### src/rtl/axi_arbiter.sv
// Two-master (IFU read-only, LSU read/write) to one-slave AXI arbiter, one transaction in flight.
// Define ARB_RR_EN for round-robin IFU/LSU arbitration; default is fixed LSU priority.
module axi_arbiter #(
   parameter int unsigned ADDR_W = 32,
   parameter int unsigned DATA_W = 32
) (
   input  logic                  clk_i,
   input  logic                  rst_i,
   // IFU AR / R
   input  logic [3:0]            m0_arid_i,
   input  logic [ADDR_W-1:0]     m0_araddr_i,
   input  logic [7:0]            m0_arlen_i,
   input  logic [2:0]            m0_arsize_i,
   input  logic [1:0]            m0_arburst_i,
   input  logic                  m0_arvalid_i,
   output logic                  m0_arready_o,
   output logic [3:0]            m0_rid_o,
   output logic [DATA_W-1:0]     m0_rdata_o,
   output logic [1:0]            m0_rresp_o,
   output logic                  m0_rlast_o,
   output logic                  m0_rvalid_o,
   input  logic                  m0_rready_i,
   // LSU AR / R
   input  logic [3:0]            m1_arid_i,
   input  logic [ADDR_W-1:0]     m1_araddr_i,
   input  logic [7:0]            m1_arlen_i,
   input  logic [2:0]            m1_arsize_i,
   input  logic [1:0]            m1_arburst_i,
   input  logic                  m1_arvalid_i,
   output logic                  m1_arready_o,
   output logic [3:0]            m1_rid_o,
   output logic [DATA_W-1:0]     m1_rdata_o,
   output logic [1:0]            m1_rresp_o,
   output logic                  m1_rlast_o,
   output logic                  m1_rvalid_o,
   input  logic                  m1_rready_i,
   // LSU AW / W / B
   input  logic [3:0]            m1_awid_i,
   input  logic [ADDR_W-1:0]     m1_awaddr_i,
   input  logic [7:0]            m1_awlen_i,
   input  logic [2:0]            m1_awsize_i,
   input  logic [1:0]            m1_awburst_i,
   input  logic                  m1_awvalid_i,
   output logic                  m1_awready_o,
   input  logic [3:0]            m1_wid_i,
   input  logic [DATA_W-1:0]     m1_wdata_i,
   input  logic [DATA_W/8-1:0]   m1_wstrb_i,
   input  logic                  m1_wlast_i,
   input  logic                  m1_wvalid_i,
   output logic                  m1_wready_o,
   output logic [3:0]            m1_bid_o,
   output logic [1:0]            m1_bresp_o,
   output logic                  m1_bvalid_o,
   input  logic                  m1_bready_i,
   // Slave side
   output logic [3:0]            s_arid_o,
   output logic [ADDR_W-1:0]     s_araddr_o,
   output logic [7:0]            s_arlen_o,
   output logic [2:0]            s_arsize_o,
   output logic [1:0]            s_arburst_o,
   output logic                  s_arvalid_o,
   input  logic                  s_arready_i,
   output logic [3:0]            s_awid_o,
   output logic [ADDR_W-1:0]     s_awaddr_o,
   output logic [7:0]            s_awlen_o,
   output logic [2:0]            s_awsize_o,
   output logic [1:0]            s_awburst_o,
   output logic                  s_awvalid_o,
   input  logic                  s_awready_i,
   output logic [3:0]            s_wid_o,
   output logic [DATA_W-1:0]     s_wdata_o,
   output logic [DATA_W/8-1:0]   s_wstrb_o,
   output logic                  s_wlast_o,
   output logic                  s_wvalid_o,
   input  logic                  s_wready_i,
   input  logic [3:0]            s_rid_i,
   input  logic [DATA_W-1:0]     s_rdata_i,
   input  logic [1:0]            s_rresp_i,
   input  logic                  s_rlast_i,
   input  logic                  s_rvalid_i,
   output logic                  s_rready_o,
   input  logic [3:0]            s_bid_i,
   input  logic [1:0]            s_bresp_i,
   input  logic                  s_bvalid_i,
   output logic                  s_bready_o
);

   typedef enum logic [3:0] {
      StIdle = 4'b0001,
      StM0Rd = 4'b0010,
      StM1Rd = 4'b0100,
      StM1Wr = 4'b1000
   } state_e;

   state_e r_state;
   logic   r_ar_done;
   logic   r_aw_done;
   logic   r_w_done;
`ifdef ARB_RR_EN
   logic   r_last_grant;  // 1: LSU served most recently
`endif

   logic w_r0, w_r1r, w_r1w;
   logic w_ar_hs, w_aw_hs, w_w_last_hs, w_r_last_hs, w_b_hs, w_wr_done;

   assign w_r0        = m0_arvalid_i;
   assign w_r1r       = m1_arvalid_i;
   assign w_r1w       = m1_awvalid_i | m1_wvalid_i;
   assign w_ar_hs     = s_arvalid_o & s_arready_i;
   assign w_aw_hs     = s_awvalid_o & s_awready_i;
   assign w_w_last_hs = s_wvalid_o & s_wready_i & s_wlast_o;
   assign w_r_last_hs = s_rvalid_i & s_rready_o & s_rlast_i;
   assign w_b_hs      = s_bvalid_i & s_bready_o;
   assign w_wr_done   = r_aw_done & r_w_done;

   always_ff @(posedge clk_i) begin
      if (rst_i) begin
         r_state   <= StIdle;
         r_ar_done <= 1'b0;
         r_aw_done <= 1'b0;
         r_w_done  <= 1'b0;
`ifdef ARB_RR_EN
         r_last_grant <= 1'b1;
`endif
      end else begin
         unique case (r_state)
            StIdle: begin
`ifdef ARB_RR_EN
               // LSU wins unless the IFU also requests and the LSU was served last
               if ((w_r1r | w_r1w) & (~w_r0 | ~r_last_grant)) begin
                  r_state      <= w_r1r ? StM1Rd : StM1Wr;
                  r_last_grant <= 1'b1;
               end else if (w_r0) begin
                  r_state      <= StM0Rd;
                  r_last_grant <= 1'b0;
               end
`else
               if (w_r1r) begin
                  r_state <= StM1Rd;
               end else if (w_r1w) begin
                  r_state <= StM1Wr;
               end else if (w_r0) begin
                  r_state <= StM0Rd;
               end
`endif
            end
            StM0Rd, StM1Rd: begin
               if (w_ar_hs) begin
                  r_ar_done <= 1'b1;
               end
               if (w_r_last_hs) begin
                  r_state   <= StIdle;
                  r_ar_done <= 1'b0;
               end
            end
            StM1Wr: begin
               if (w_aw_hs) begin
                  r_aw_done <= 1'b1;
               end
               if (w_w_last_hs) begin
                  r_w_done <= 1'b1;
               end
               if (w_b_hs) begin
                  r_state   <= StIdle;
                  r_aw_done <= 1'b0;
                  r_w_done  <= 1'b0;
               end
            end
            default: begin
               r_state   <= StIdle;
               r_ar_done <= 1'b0;
               r_aw_done <= 1'b0;
               r_w_done  <= 1'b0;
            end
         endcase
      end
   end

   always_comb begin
      s_arid_o     = '0;
      s_araddr_o   = '0;
      s_arlen_o    = '0;
      s_arsize_o   = '0;
      s_arburst_o  = '0;
      s_arvalid_o  = 1'b0;
      s_awid_o     = '0;
      s_awaddr_o   = '0;
      s_awlen_o    = '0;
      s_awsize_o   = '0;
      s_awburst_o  = '0;
      s_awvalid_o  = 1'b0;
      s_wid_o      = '0;
      s_wdata_o    = '0;
      s_wstrb_o    = '0;
      s_wlast_o    = 1'b0;
      s_wvalid_o   = 1'b0;
      s_rready_o   = 1'b0;
      s_bready_o   = 1'b0;
      m0_arready_o = 1'b0;
      m0_rid_o     = '0;
      m0_rdata_o   = '0;
      m0_rresp_o   = '0;
      m0_rlast_o   = 1'b0;
      m0_rvalid_o  = 1'b0;
      m1_arready_o = 1'b0;
      m1_rid_o     = '0;
      m1_rdata_o   = '0;
      m1_rresp_o   = '0;
      m1_rlast_o   = 1'b0;
      m1_rvalid_o  = 1'b0;
      m1_awready_o = 1'b0;
      m1_wready_o  = 1'b0;
      m1_bid_o     = '0;
      m1_bresp_o   = '0;
      m1_bvalid_o  = 1'b0;
      unique case (r_state)
         StM0Rd: begin
            s_arid_o     = m0_arid_i;
            s_araddr_o   = m0_araddr_i;
            s_arlen_o    = m0_arlen_i;
            s_arsize_o   = m0_arsize_i;
            s_arburst_o  = m0_arburst_i;
            s_arvalid_o  = m0_arvalid_i & ~r_ar_done;
            m0_arready_o = s_arready_i & ~r_ar_done;
            m0_rid_o     = s_rid_i;
            m0_rdata_o   = s_rdata_i;
            m0_rresp_o   = s_rresp_i;
            m0_rlast_o   = s_rlast_i;
            m0_rvalid_o  = s_rvalid_i;
            s_rready_o   = m0_rready_i;
         end
         StM1Rd: begin
            s_arid_o     = m1_arid_i;
            s_araddr_o   = m1_araddr_i;
            s_arlen_o    = m1_arlen_i;
            s_arsize_o   = m1_arsize_i;
            s_arburst_o  = m1_arburst_i;
            s_arvalid_o  = m1_arvalid_i & ~r_ar_done;
            m1_arready_o = s_arready_i & ~r_ar_done;
            m1_rid_o     = s_rid_i;
            m1_rdata_o   = s_rdata_i;
            m1_rresp_o   = s_rresp_i;
            m1_rlast_o   = s_rlast_i;
            m1_rvalid_o  = s_rvalid_i;
            s_rready_o   = m1_rready_i;
         end
         StM1Wr: begin
            s_awid_o     = m1_awid_i;
            s_awaddr_o   = m1_awaddr_i;
            s_awlen_o    = m1_awlen_i;
            s_awsize_o   = m1_awsize_i;
            s_awburst_o  = m1_awburst_i;
            s_awvalid_o  = m1_awvalid_i & ~r_aw_done;
            m1_awready_o = s_awready_i & ~r_aw_done;
            s_wid_o      = m1_wid_i;
            s_wdata_o    = m1_wdata_i;
            s_wstrb_o    = m1_wstrb_i;
            s_wlast_o    = m1_wlast_i;
            s_wvalid_o   = m1_wvalid_i & ~r_w_done;
            m1_wready_o  = s_wready_i & ~r_w_done;
            // B is only accepted once both address and last data beat have gone out
            m1_bid_o     = s_bid_i;
            m1_bresp_o   = s_bresp_i;
            m1_bvalid_o  = s_bvalid_i & w_wr_done;
            s_bready_o   = m1_bready_i & w_wr_done;
         end
         default: ;
      endcase
   end

endmodule

### config.mk
export PLATFORM = asap7
export DESIGN_NAME = axi_arbiter
export DESIGN_NICKNAME = d
export VERILOG_FILES = /design/src/rtl/axi_arbiter.sv
export SDC_FILE = /design/constraint.sdc
export NUM_CORES = 1
export LEC_CHECK = 0
export CORE_AREA = 2.5 2.5 14 14.2
export CORNER = BC
export CTS_CLUSTER_SIZE = 8
export DETAILED_ROUTE_END_ITERATION = 8
export DIE_AREA = 0 0 16.5 16.7
export DONT_BUFFER_PORTS = 1
export PLACE_DENSITY_LB_ADDON = 0.3
export SLEW_MARGIN = 20
export SYNTH_ARGS = -nofsm -noshare
export SYNTH_HDL_FRONTEND = slang
export SYNTH_SLANG_ARGS = --single-unit
### constraint.sdc
# times in ps, capacitances in fF
create_clock -name clk_i -period 200 [get_ports clk_i]
set_clock_uncertainty 15 [all_clocks]
set_input_delay 10 -clock clk_i [delete_from_list [all_inputs] [get_ports clk_i]]
set_output_delay 10 -clock clk_i [all_outputs]
set_load 1 [all_outputs]
==> results of run 1 <==
==> registers in the layout (all words and copies together) (netlist names) <==
| register | count |
|---|---|
| r_state | 4 |
| r_ar_done | 1 |
| r_aw_done | 1 |
| r_w_done | 1 |
==> kinds of logic after synthesis <==
kind of cell              count (synthesis)  share of synthesized area, %
AOI/OAI and AO/OA                        65                          25.6
and+or+nand+nor                         211                          57.4
xor gates and xnor gates                  1                         0.535
buffers and inverters                    48                          10.3
DFF                                       7                          6.24
==> tightest hold or removal path, stage by stage <==
cell and delay [ps]:
AND3x1 13, OAI22x1 10, AO21x2 12, AOI221x1 12
==> path summary, 6_finish.rpt <==
kind	start	endpoint	slack, ps	depth (start not counted)
worst max register to register	r_state[1]	r_state[2]	3	7
worst min register to register	r_aw_done	r_aw_done	40	2
worst max-delay path	r_state[1]	s_awaddr_o[8]	-18	5
worst min-delay path	s_bvalid_i	r_state[1]	0.7	4
==> layout make-up <==
| class | count | area, µm² | share of cell area [%] |
|---|---|---|---|
| clock buffers | 4 | 0.539 | 0.976 |
| inverters | 13 | 0.656 | 1.19 |
| multi-input cells | 277 | 34.5 | 62.4 |
| flip-flops and latches | 7 | 2.06 | 3.72 |
| well taps | 84 | 2.45 | 4.43 |
| repair buffers | 95 | 15.1 | 27.3 |
==> synthesized netlist by cell type <==
| master | number |
|---|---|
| BUFx6f | 2 |
| NAND2x1 | 1 |
| AND4x1 | 4 |
| AND3x1 | 11 |
| OA21x2 | 2 |
| BUFx3 | 3 |
| OR3x1 | 4 |
| AO21x2 | 2 |
| AND2x2 | 179 |
| AOI211x1 | 1 |
| XNOR2x1 | 1 |
| OA211x2 | 2 |
| BUFx2 | 30 |
| AO32x2 | 1 |
| OAI21x1 | 1 |
| OAI22x1 | 1 |
| INVx1 | 10 |
| DFFHQNx1 | 7 |
| AND4x2 | 2 |
| AO22x1 | 49 |
| OR2x2 | 2 |
| NAND2x2 | 1 |
| AOI221x1 | 1 |
| OR5x1 | 1 |
| INVx2 | 3 |
| NOR2x1 | 4 |
| AOI21x1 | 3 |
| OR3x4 | 2 |
| AO21x1 | 2 |
==> where the power goes <==
part	switching, W	internal (W)
Combinational	0.000157	0.000231
Sequential	0.0000100	0.0000651
Clock	0.0000233	0.0000690
Total	0.000191	0.000365
==> timing repair <==
action | in CTS | in global routing
setup buffers | 19 | 7
endpoints found under the hold margin | 7 | 0
pin swaps | 74 | 76
resized for setup | 177 | 73
setup endpoints to repair | 231 | 237
gates cloned | 30 | 6
hold buffers | 27 | 0
==> stage by stage <==
stage | worst slack [ps] | instances | area, µm²
after global routing | -23.5 | 480 | 55.3
after detailed placement | 8.32 | 390 | 34.1
after floorplan | 21.5 | 332 | 32.7
after global placement | 9.75 | 390 | 34.1
after CTS | -17.6 | 470 | 51.2
final | -18.0 | 480 | 55.3
==> routing by layer <==
metal  wire length, µm  share of wire (%)  global-route usage [%]
M7                   0                  0                       0
M6                   0                  0                       0
M5                 677                 23                    15.7
M2                 586                 20                    13.7
M3                 905                 31                    15.2
M4                 794                 27                    15.9
==> cells in the final DEF, fill, tap and decap left out, types with 3 or more instances in the layout <==
master    netlist  final
AND2x4          0    111
AND2x2        179     68
AO22x2          0     48
BUFx2          30     28
BUFx6f          2     23
BUFx12f         0     22
BUFx3           3     14
AND3x1         11     11
INVx1          10      9
BUFx16f         0      7
DFFHQNx1        7      6
OR3x1           4      4
NOR2x1          4      4
INVx2           3      3
AND4x2          2      3
AND4x1          4      3
AOI21x1         3      3
BUFx4           0      3
==> flow_summary.toml, run 1 <==
[run_status]
status = "complete, but fails checks"
violations = "setup timing"

[layout]
postLayoutCoreUtil_pct = 42.6
drive_gt1_share_pct = 87.4
n_antenna_cell = 0
nFillCells = 545
syn2layout_area_growth_pct = 69.0
nets = 644

[place]
place_hpwl_mm = 2.43
port_buffers = 0
place_congestion = 0.649

[synthesis]
avgSynthCellArea_um2 = 0.0985
synthesis.nets = 579
ys_seq_area_share_pct = 6.24
synth_top_area_cell = "AND2x2"
synth_cells = 332
ys_ff_latch = 7
yosys-top-cells-area = "AND2x2 (48%), AO22x1 (20%), BUFx2 (6.7%)"
netlist_area_um2 = 32.7
ys_warn_count = 1
yosysTopAreaCellShare_pct = 47.9
synth.distinct_cells = 29

[global_route]
grt_max_degree = 25
grtUsageTotal_pct = 11.6
grt_pass1_wl_mm = 3.61
grt-ovfl-total = 0
grt_pass1_vias = 3966

[clock_tree]
cts_num_sinks = 7
root_buffer = "BUFx4"
insertion_delay_ps = 35
h-tree-depth = 1
cts_tree = "built"
clk_pin_slew_ps = 10
cts_buffers = 3
clock_path_buffers = 2

[worst_setup_path]
cp.buffers_inverters = 3
cp.arrival_ps = 193
crit_family = "simple AND/OR/NAND/NOR gates"
crit_top_cell = "BUFx6f"
required_ps = 175
slowest_stage = "DFFHQNx2"
max_stage_delay_ps = 49
path_class = "reg2out"
crit_fanout = 14
worstSetupStartpointType = "flop"
end_kind = "primary output"
cp_cell_sequence = "BUFx6f, AND4x2, BUFx6f, BUFx12f, AND2x2"

[routing]
num_vias = 4097
drc_errors = 0
firstDrtPassIters = 4
vias_per_cell = 8.54
drtAntennaViolNets = 0
routed_wl_mm = 2.96
drtIter0Drc = 98
wl_per_cell_um = 6.17

[sta]
fin_crit_sh_pct = 109
hold_slack_ps = 0.740
finalSetupViolations = 231
tns_ps = -2847
layout_min_cycle_time_ps = 218
hold_viol = 0
worst_slack_ps = -18.0
relSlewSlack_pct = 87.1
finalMaxSlewViolations = 0
max_freq_mhz = 4590
rsz0062_at_grt = "yes"
tightestPinTransition_ps = 41.3

[run]
cap_viol_max_count = 0

[pwr]
power_w = 0.000556
power.density_mw_per_mm2 = 10100
p_leak_nw = 54.3
peakVddDrop_uv = 2530

[floorplan]
dieArea_um2 = 276
core_um2 = 130
start_util_pct = 25.2
num_rows = 42
ioPinCount = 482
die_x_um = 16.5
die_h_um = 16.7

[min_path]
hold_path_class = "in2reg"
(Power assumes the default switching activity.)
==> run 2: changes to the inputs <==
--- a/config.mk
+++ b/config.mk
@@ -12,6 +12,7 @@
 export DIE_AREA = 0 0 16.5 16.7
 export DONT_BUFFER_PORTS = 1
 export PLACE_DENSITY_LB_ADDON = 0.3
+export REMOVE_ABC_BUFFERS = 1
 export SLEW_MARGIN = 20
 export SYNTH_ARGS = -nofsm -noshare
 export SYNTH_HDL_FRONTEND = slang
==> run 2 against run 1 <==
Effect of this change: first-iteration DRC count down 17%; register-to-register slack about the same; sequential share of layout area up 0.68 points; largest power group unchanged; largest cell class unchanged; critical path type unchanged; maximum frequency up 1.9%; the run still ends with setup timing unresolved; critical endpoint is now s_araddr_o[26]; non-clock buffer count down 32; sequential power down 1%; worst setup slack better by 4.0 ps; power down 18%; core utilization down 6.5 points; critical path depth unchanged; flip-flop and latch count unchanged.
==> flow_summary.toml, run 2 (synthesized netlist as in run 1, its figures left out) <==
[layout]
final_common_cell = "AND2x2"
n_antenna_cell = 0
syn2layout_area_growth_pct = 43.0
drive_gt1_share_pct = 81.0
sequential_cell_area_um2 = 2.06
layout_common_cells = "AND2x2 (114), AND2x4 (65), AO22x2 (29), BUFx2 (29), AO22x1 (20)"
regMostFlops = "r_state"
nFillCells = 552
largest_register_ffs = 4
nets = 612
postLayoutCoreUtil_pct = 36.0
multi_input_area_um2 = 31.5

[routing]
m2_length_um = 615
num_vias = 3715
routed_wl_mm = 2.71
vias_per_cell = 8.29
firstDrtPassIters = 3
dr_wl_m3_um = 930
wl_per_cell_um = 6.06
wl_m4_um = 788
drc_errors = 0
drtAntennaViolNets = 0
drtIter0Drc = 81

[clock_tree]
cts_buffers = 3
clk_pin_slew_ps = 10
clock_path_buffers = 2
h-tree-depth = 1
cts_num_sinks = 7
insertion_delay_ps = 35
cts_tree = "built"
root_buffer = "BUFx4"

[worst_setup_path]
r2r_slack_ps = 4
crit_top_cell = "BUFx6f"
crit_fanout = 9
required_ps = 175
max_stage_delay_ps = 44
cp_cell_sequence = "BUFx6f, AND4x2, BUFx6f, BUFx24, AO22x1"
slowest_stage = "DFFHQNx1"
cp.arrival_ps = 189
path_class = "reg2out"
cp.buffers_inverters = 3
end_kind = "primary output"
worstSetupStartpointType = "flop"
crit_family = "buffers and inverters"

[global_route]
grtUsageTotal_pct = 10.2
grt_pass1_wl_mm = 3.21
grt_pass1_vias = 3428
grt_max_degree = 42
grt-ovfl-total = 0

[floorplan]
die_x_um = 16.5
dieArea_um2 = 276
num_rows = 42
die_h_um = 16.7
ioPinCount = 482
core_um2 = 130
start_util_pct = 25.2

[pwr]
p_int_w = 0.000286
pwr-share-seq_pct = 16.2
power.density_mw_per_mm2 = 9800
p_sw_w = 0.000172
clkPwrFrac_pct = 14.0
p_leak_nw = 42.1
p_sw_share_pct = 37.5
comb_power_share_pct = 69.8
peakVddDrop_uv = 2060

[place]
port_buffers = 0
place_hpwl_mm = 2.33
place_congestion = 0.650

[sta]
tns_ps = -1435
finalSetupViolations = 204
finalMaxSlewViolations = 0
relSlewSlack_pct = 87.0
max_freq_mhz = 4670
worst_slack_ps = -13.9
layout_min_cycle_time_ps = 214
rsz0062_at_grt = "yes"
hold_slack_ps = 0.00488
hold_viol = 0
tightestPinTransition_ps = 41.6
fin_crit_sh_pct = 107

[run]
cap_viol_max_count = 0

[run_status]
violations = "setup timing"
status = "complete, but fails checks"

[min_path]
hold_path_class = "in2reg"
[run 2: cell types whose count changed in the layout (fill, tap and decap cells not counted)]
cell	delta
AND2x4	-46
BUFx6f	-16
BUFx24	+1
INVx4	-1
AO22x2	-19
INVx3	+1
BUFx2	+1
BUFx12f	-12
AO22x1	+19
AND2x2	+46
BUFx10	+1
BUFx3	-6
BUFx12	-1
[run 2: what timing repair did]
item | 4_1_cts | 5_1_grt
setup buffers | 5 | 3
hold buffers | 28 | 0
hold endpoints to repair | 7 | 0
pin swaps | 20 | 36
endpoints found under the setup margin | 222 | 237
resized for setup | 51 | 77
cloned | 6 | 11
[run 2: per-layer routing]
metal  GRT usage (%)  part of all wire (%)
M6                 0                     0
M4              15.6                    29
M2              12.8                    23
M7                 0                     0
M5              8.44                    14
M3              15.3                    34
[run 2: stage by stage]
step                instance area, µm²  power (W)  setup slack, ps  std cells
floorplan                         29.9   0.000254            -72.8        297
global placement                  34.1   0.000291             13.8        391
detailed placement                34.1   0.000291             13.7        391
CTS                               40.2   0.000404            -12.5        434
global route                      46.8   0.000473            -18.7        448
finish                            46.8   0.000458            -13.9        448
[run 2: power groups by stage]
stage               registers (W)  logic, W  clock network (W)
CTS                     0.0000742  0.000265          0.0000643
global route            0.0000750  0.000332          0.0000665
detailed placement      0.0000747  0.000216                  0
floorplan               0.0000790  0.000175                  0
finish                  0.0000743  0.000320          0.0000640
global placement        0.0000746  0.000216                  0
[run 2: worst paths after layout]
path | from | endpoint | cells past startpoint
hold reg to reg | r_aw_done | r_aw_done | 2
hold / removal | m1_wvalid_i | r_w_done | 4
setup reg to reg | r_state[1] | r_state[2] | 7
setup / recovery | r_state[1] | s_araddr_o[26] | 5
[run 2: area by class of cell]
class,count,share of cell area (%)
Tap cell,84,5.24
Sequential cell,7,4.40
Timing Repair Buffer,63,20.8
Inverter,13,1.37
Clock buffer,4,0.811
Multi-Input combinational cell,277,67.4
[run 2: tightest hold or removal path: cells and delay by family]
family,cells,cell delay (ps)
simple gates,1,11
compound gates,1,16
buf+inv,2,24
==> run 3: changes to the inputs <==
--- a/config.mk
+++ b/config.mk
@@ -5,6 +5,8 @@
 export SDC_FILE = /design/constraint.sdc
 export NUM_CORES = 1
 export LEC_CHECK = 0
+export ABC_AREA = 1
+export CAP_MARGIN = 10
 export CORE_AREA = 2.5 2.5 14 14.2
 export CORNER = BC
 export CTS_CLUSTER_SIZE = 8
==> run 3 against run 2 <==
Effect of this change: the run still ends with setup timing unresolved; area after synthesis grew 6.1%; core utilization grew 10 points; worst setup slack lost 3.3 ps; sequential share of layout area shrank 0.92 points; power grew 33%; flip-flop and latch count is the same; first-iteration DRC count shrank 4.9%; maximum frequency shrank 1.5%; final cell count grew 21%; die area is the same.
==> flow_summary.toml, run 3 <==
[pwr]
pwr-share-seq_pct = 12.3
p_int_w = 0.000342
power.density_mw_per_mm2 = 10200
peakVddDrop_uv = 3670
power_w = 0.000611
p_sw_w = 0.000270
p_sw_share_pct = 44.1
comb_power_share_pct = 77.5
p_leak_nw = 54.9
clkPwrFrac_pct = 10.2

[clock_tree]
insertion_delay_ps = 34
cts_buffers = 3
clock_path_buffers = 2
clk_pin_slew_ps = 10
root_buffer = "BUFx4"
cts_num_sinks = 7
h-tree-depth = 1
cts_tree = "built"

[worst_setup_path]
slowest_stage = "DFFHQNx2"
end_kind = "primary output"
cp.arrival_ps = 192
cp_cell_sequence = "BUFx6f, NAND2x2, NOR2x2, BUFx6f, BUFx12f, BUFx6f, AND2x2"
crit_fanout = 8
max_stage_delay_ps = 49
worstSetupStartpointType = "flop"
crit_family = "buffers and inverters"
crit_top_cell = "BUFx6f"
cp.buffers_inverters = 4
path_class = "reg2out"
required_ps = 175

[routing]
firstDrtPassIters = 4
num_vias = 4271
vias_per_cell = 7.85
m2_length_um = 616
routed_wl_mm = 2.75
drtAntennaViolNets = 0
wl_m4_um = 712
wl_per_cell_um = 5.06
dr_wl_m3_mm = 1.02
drtIter0Drc = 77
drc_errors = 0

[synthesis]
ys_ff_latch = 7
ys.flop_type = "DFFHQNx1"
yosys-top-cells-area = "AND2x2 (25%), NOR2x1 (23%), AO32x1 (16%)"
yosys.area_share.simple_pct = 57.4
synth.distinct_cells = 21
synthTopCellsByCount = "AND2x2 (99), NOR2x1 (90), INVx1 (50)"
yosysMostFrequentCell = "AND2x2"
synth_top_area_cell = "AND2x2"
synth_comb_area_leader = "simple AND/OR/NAND/NOR gates"
ys_seq_area_share_pct = 5.88
yosys.area_share.adder_pct = 0
async_reset_ff_share_pct = 0
synth_cells = 382
avgSynthCellArea_um2 = 0.0908
synthXorXnorAreaFrac_pct = 0
synth_compound_area_share_pct = 22.6
yosysTopAreaCellShare_pct = 25.0
netlist_area_um2 = 34.7
ys_warn_count = 1

[global_route]
grt_pass1_vias = 4044
grt_pass1_wl_mm = 3.10
grtUsageTotal_pct = 9.59
grt_max_degree = 53
grt-ovfl-total = 0

[min_path]
hold_path_class = "in2reg"

[layout]
regMostFlops = "r_state"
n_antenna_cell = 0
drive_gt1_share_pct = 60.7
largest_register_ffs = 4
fin_area_um2 = 59.9
syn2layout_area_growth_pct = 72.7
nFillCells = 495
multi_input_area_um2 = 35.9
nets = 708
final_common_cell = "AND2x4"
layout_common_cells = "AND2x4 (90), AO32x1 (49), INVx1 (48), NOR2x2 (48), NOR2x1 (44)"
sequential_cell_area_um2 = 2.08

[sta]
relSlewSlack_pct = 88.9
finalSetupViolations = 214
layout_min_cycle_time_ps = 217
hold_viol = 0
hold_slack_ps = 0.989
tns_ps = -1425
max_freq_mhz = 4600
tightestPinTransition_ps = 35.4
fin_crit_sh_pct = 109
rsz0062_at_grt = "yes"
worst_slack_ps = -17.2
finalMaxSlewViolations = 0

[floorplan]
start_util_pct = 26.7
ioPinCount = 482
dieArea_um2 = 276
num_rows = 42
die_x_um = 16.5
core_um2 = 130
die_h_um = 16.7

[run_status]
status = "complete, but fails checks"
violations = "setup timing"

[place]
place_congestion = 0.588
placed_cell_area_um2 = 36.0
port_buffers = 0
place_hpwl_mm = 2.08

[run]
cap_viol_max_count = 0
==> run 3: changes by cell type in the layout (fill, tap and decap cells not counted), sizes merged, moves of 3 or more <==
cell	previous run	this run
NAND3	0	4
AND2	179	100
AO22	49	0
OR3	6	0
AO21	4	1
AO32	1	49
INV	13	54
NOR2	4	92
AND4	6	1
OAI21	1	8
AND3	11	7
AOI21	3	7
BUF	67	112
NAND2	2	14
==> run 3: layout make-up <==
type / count / share of cell area, %
clock buffers: 4 / 0.633
inverters: 54 / 4.16
multi-input cells: 287 / 60.0
flip-flops and latches: 7 / 3.48
well taps: 84 / 4.09
repair buffers: 108 / 27.6
==> run 3: logic make-up after synthesis <==
kind of cell,Yosys count
buffers and inverters,88
and+or+nand+nor,220
AOI/OAI and AO/OA,67
DFF,7
==> run 3: worst register-to-register path, stage by stage, from the launching register on <==
cell and delay (ps):
DFFHQNx2 49, BUFx3 20, NOR2x2 13, NAND2x2 13
NAND2x2 13, INVx2 10, AOI211x1 15, BUFx3 16
AOI21x1 7, BUFx3 14, NOR2x1 6, BUFx3 12
==> run 3: worst paths after layout <==
check / to / startpoint / cells past startpoint / slack (ps)
setup / recovery: s_awaddr_o[28] / r_state[2] / 7 / -17
hold / removal: r_state[0] / m0_rready_i / 5 / 1
setup reg to reg: r_ar_done / r_state[1] / 11 / -11
hold reg to reg: r_aw_done / r_aw_done / 1 / 28
==> run 3: stage by stage <==
| step | util (%) | instances | setup WS, ps |
|---|---|---|---|
| 6_report | 46.1 | 544 | -17.2 |
| 2_1_floorplan | - | 348 | -156 |
| 5_1_grt | 46.1 | 544 | -22.7 |
| 3_3_place_gp | 27.7 | 440 | 8.72 |
| 4_1_cts | 34.5 | 499 | -8.93 |
| 3_5_place_dp | 27.7 | 440 | 6.75 |
==> run 3: timing repair <==
action,CTS,global route
pin swaps,73,94
hold endpoints to repair,7,0
resized for setup,69,183
gates cloned,10,28
hold buffers,32,0
endpoints found under the setup margin,234,238
setup buffers,13,18
==> run 3: per-layer routing <==
metal / global-route usage (%) / vias up
M4: 14.5 / 270
M3: 14.3 / 644
M2: 11.1 / 1962
M7: 0 / -
M5: 9.51 / 2
M1: - / 1393
M6: 0 / 0
==> run 3: power by group through the flow <==
stage | combinational [W] | sequential [W] | clock (W)
after global placement | 0.000258 | 0.0000770 | 0
after CTS | 0.000342 | 0.0000754 | 0.0000618
after global routing | 0.000492 | 0.0000758 | 0.0000644
final | 0.000474 | 0.0000753 | 0.0000620
after floorplan | 0.000226 | 0.0000762 | 0
after detailed placement | 0.000260 | 0.0000772 | 0
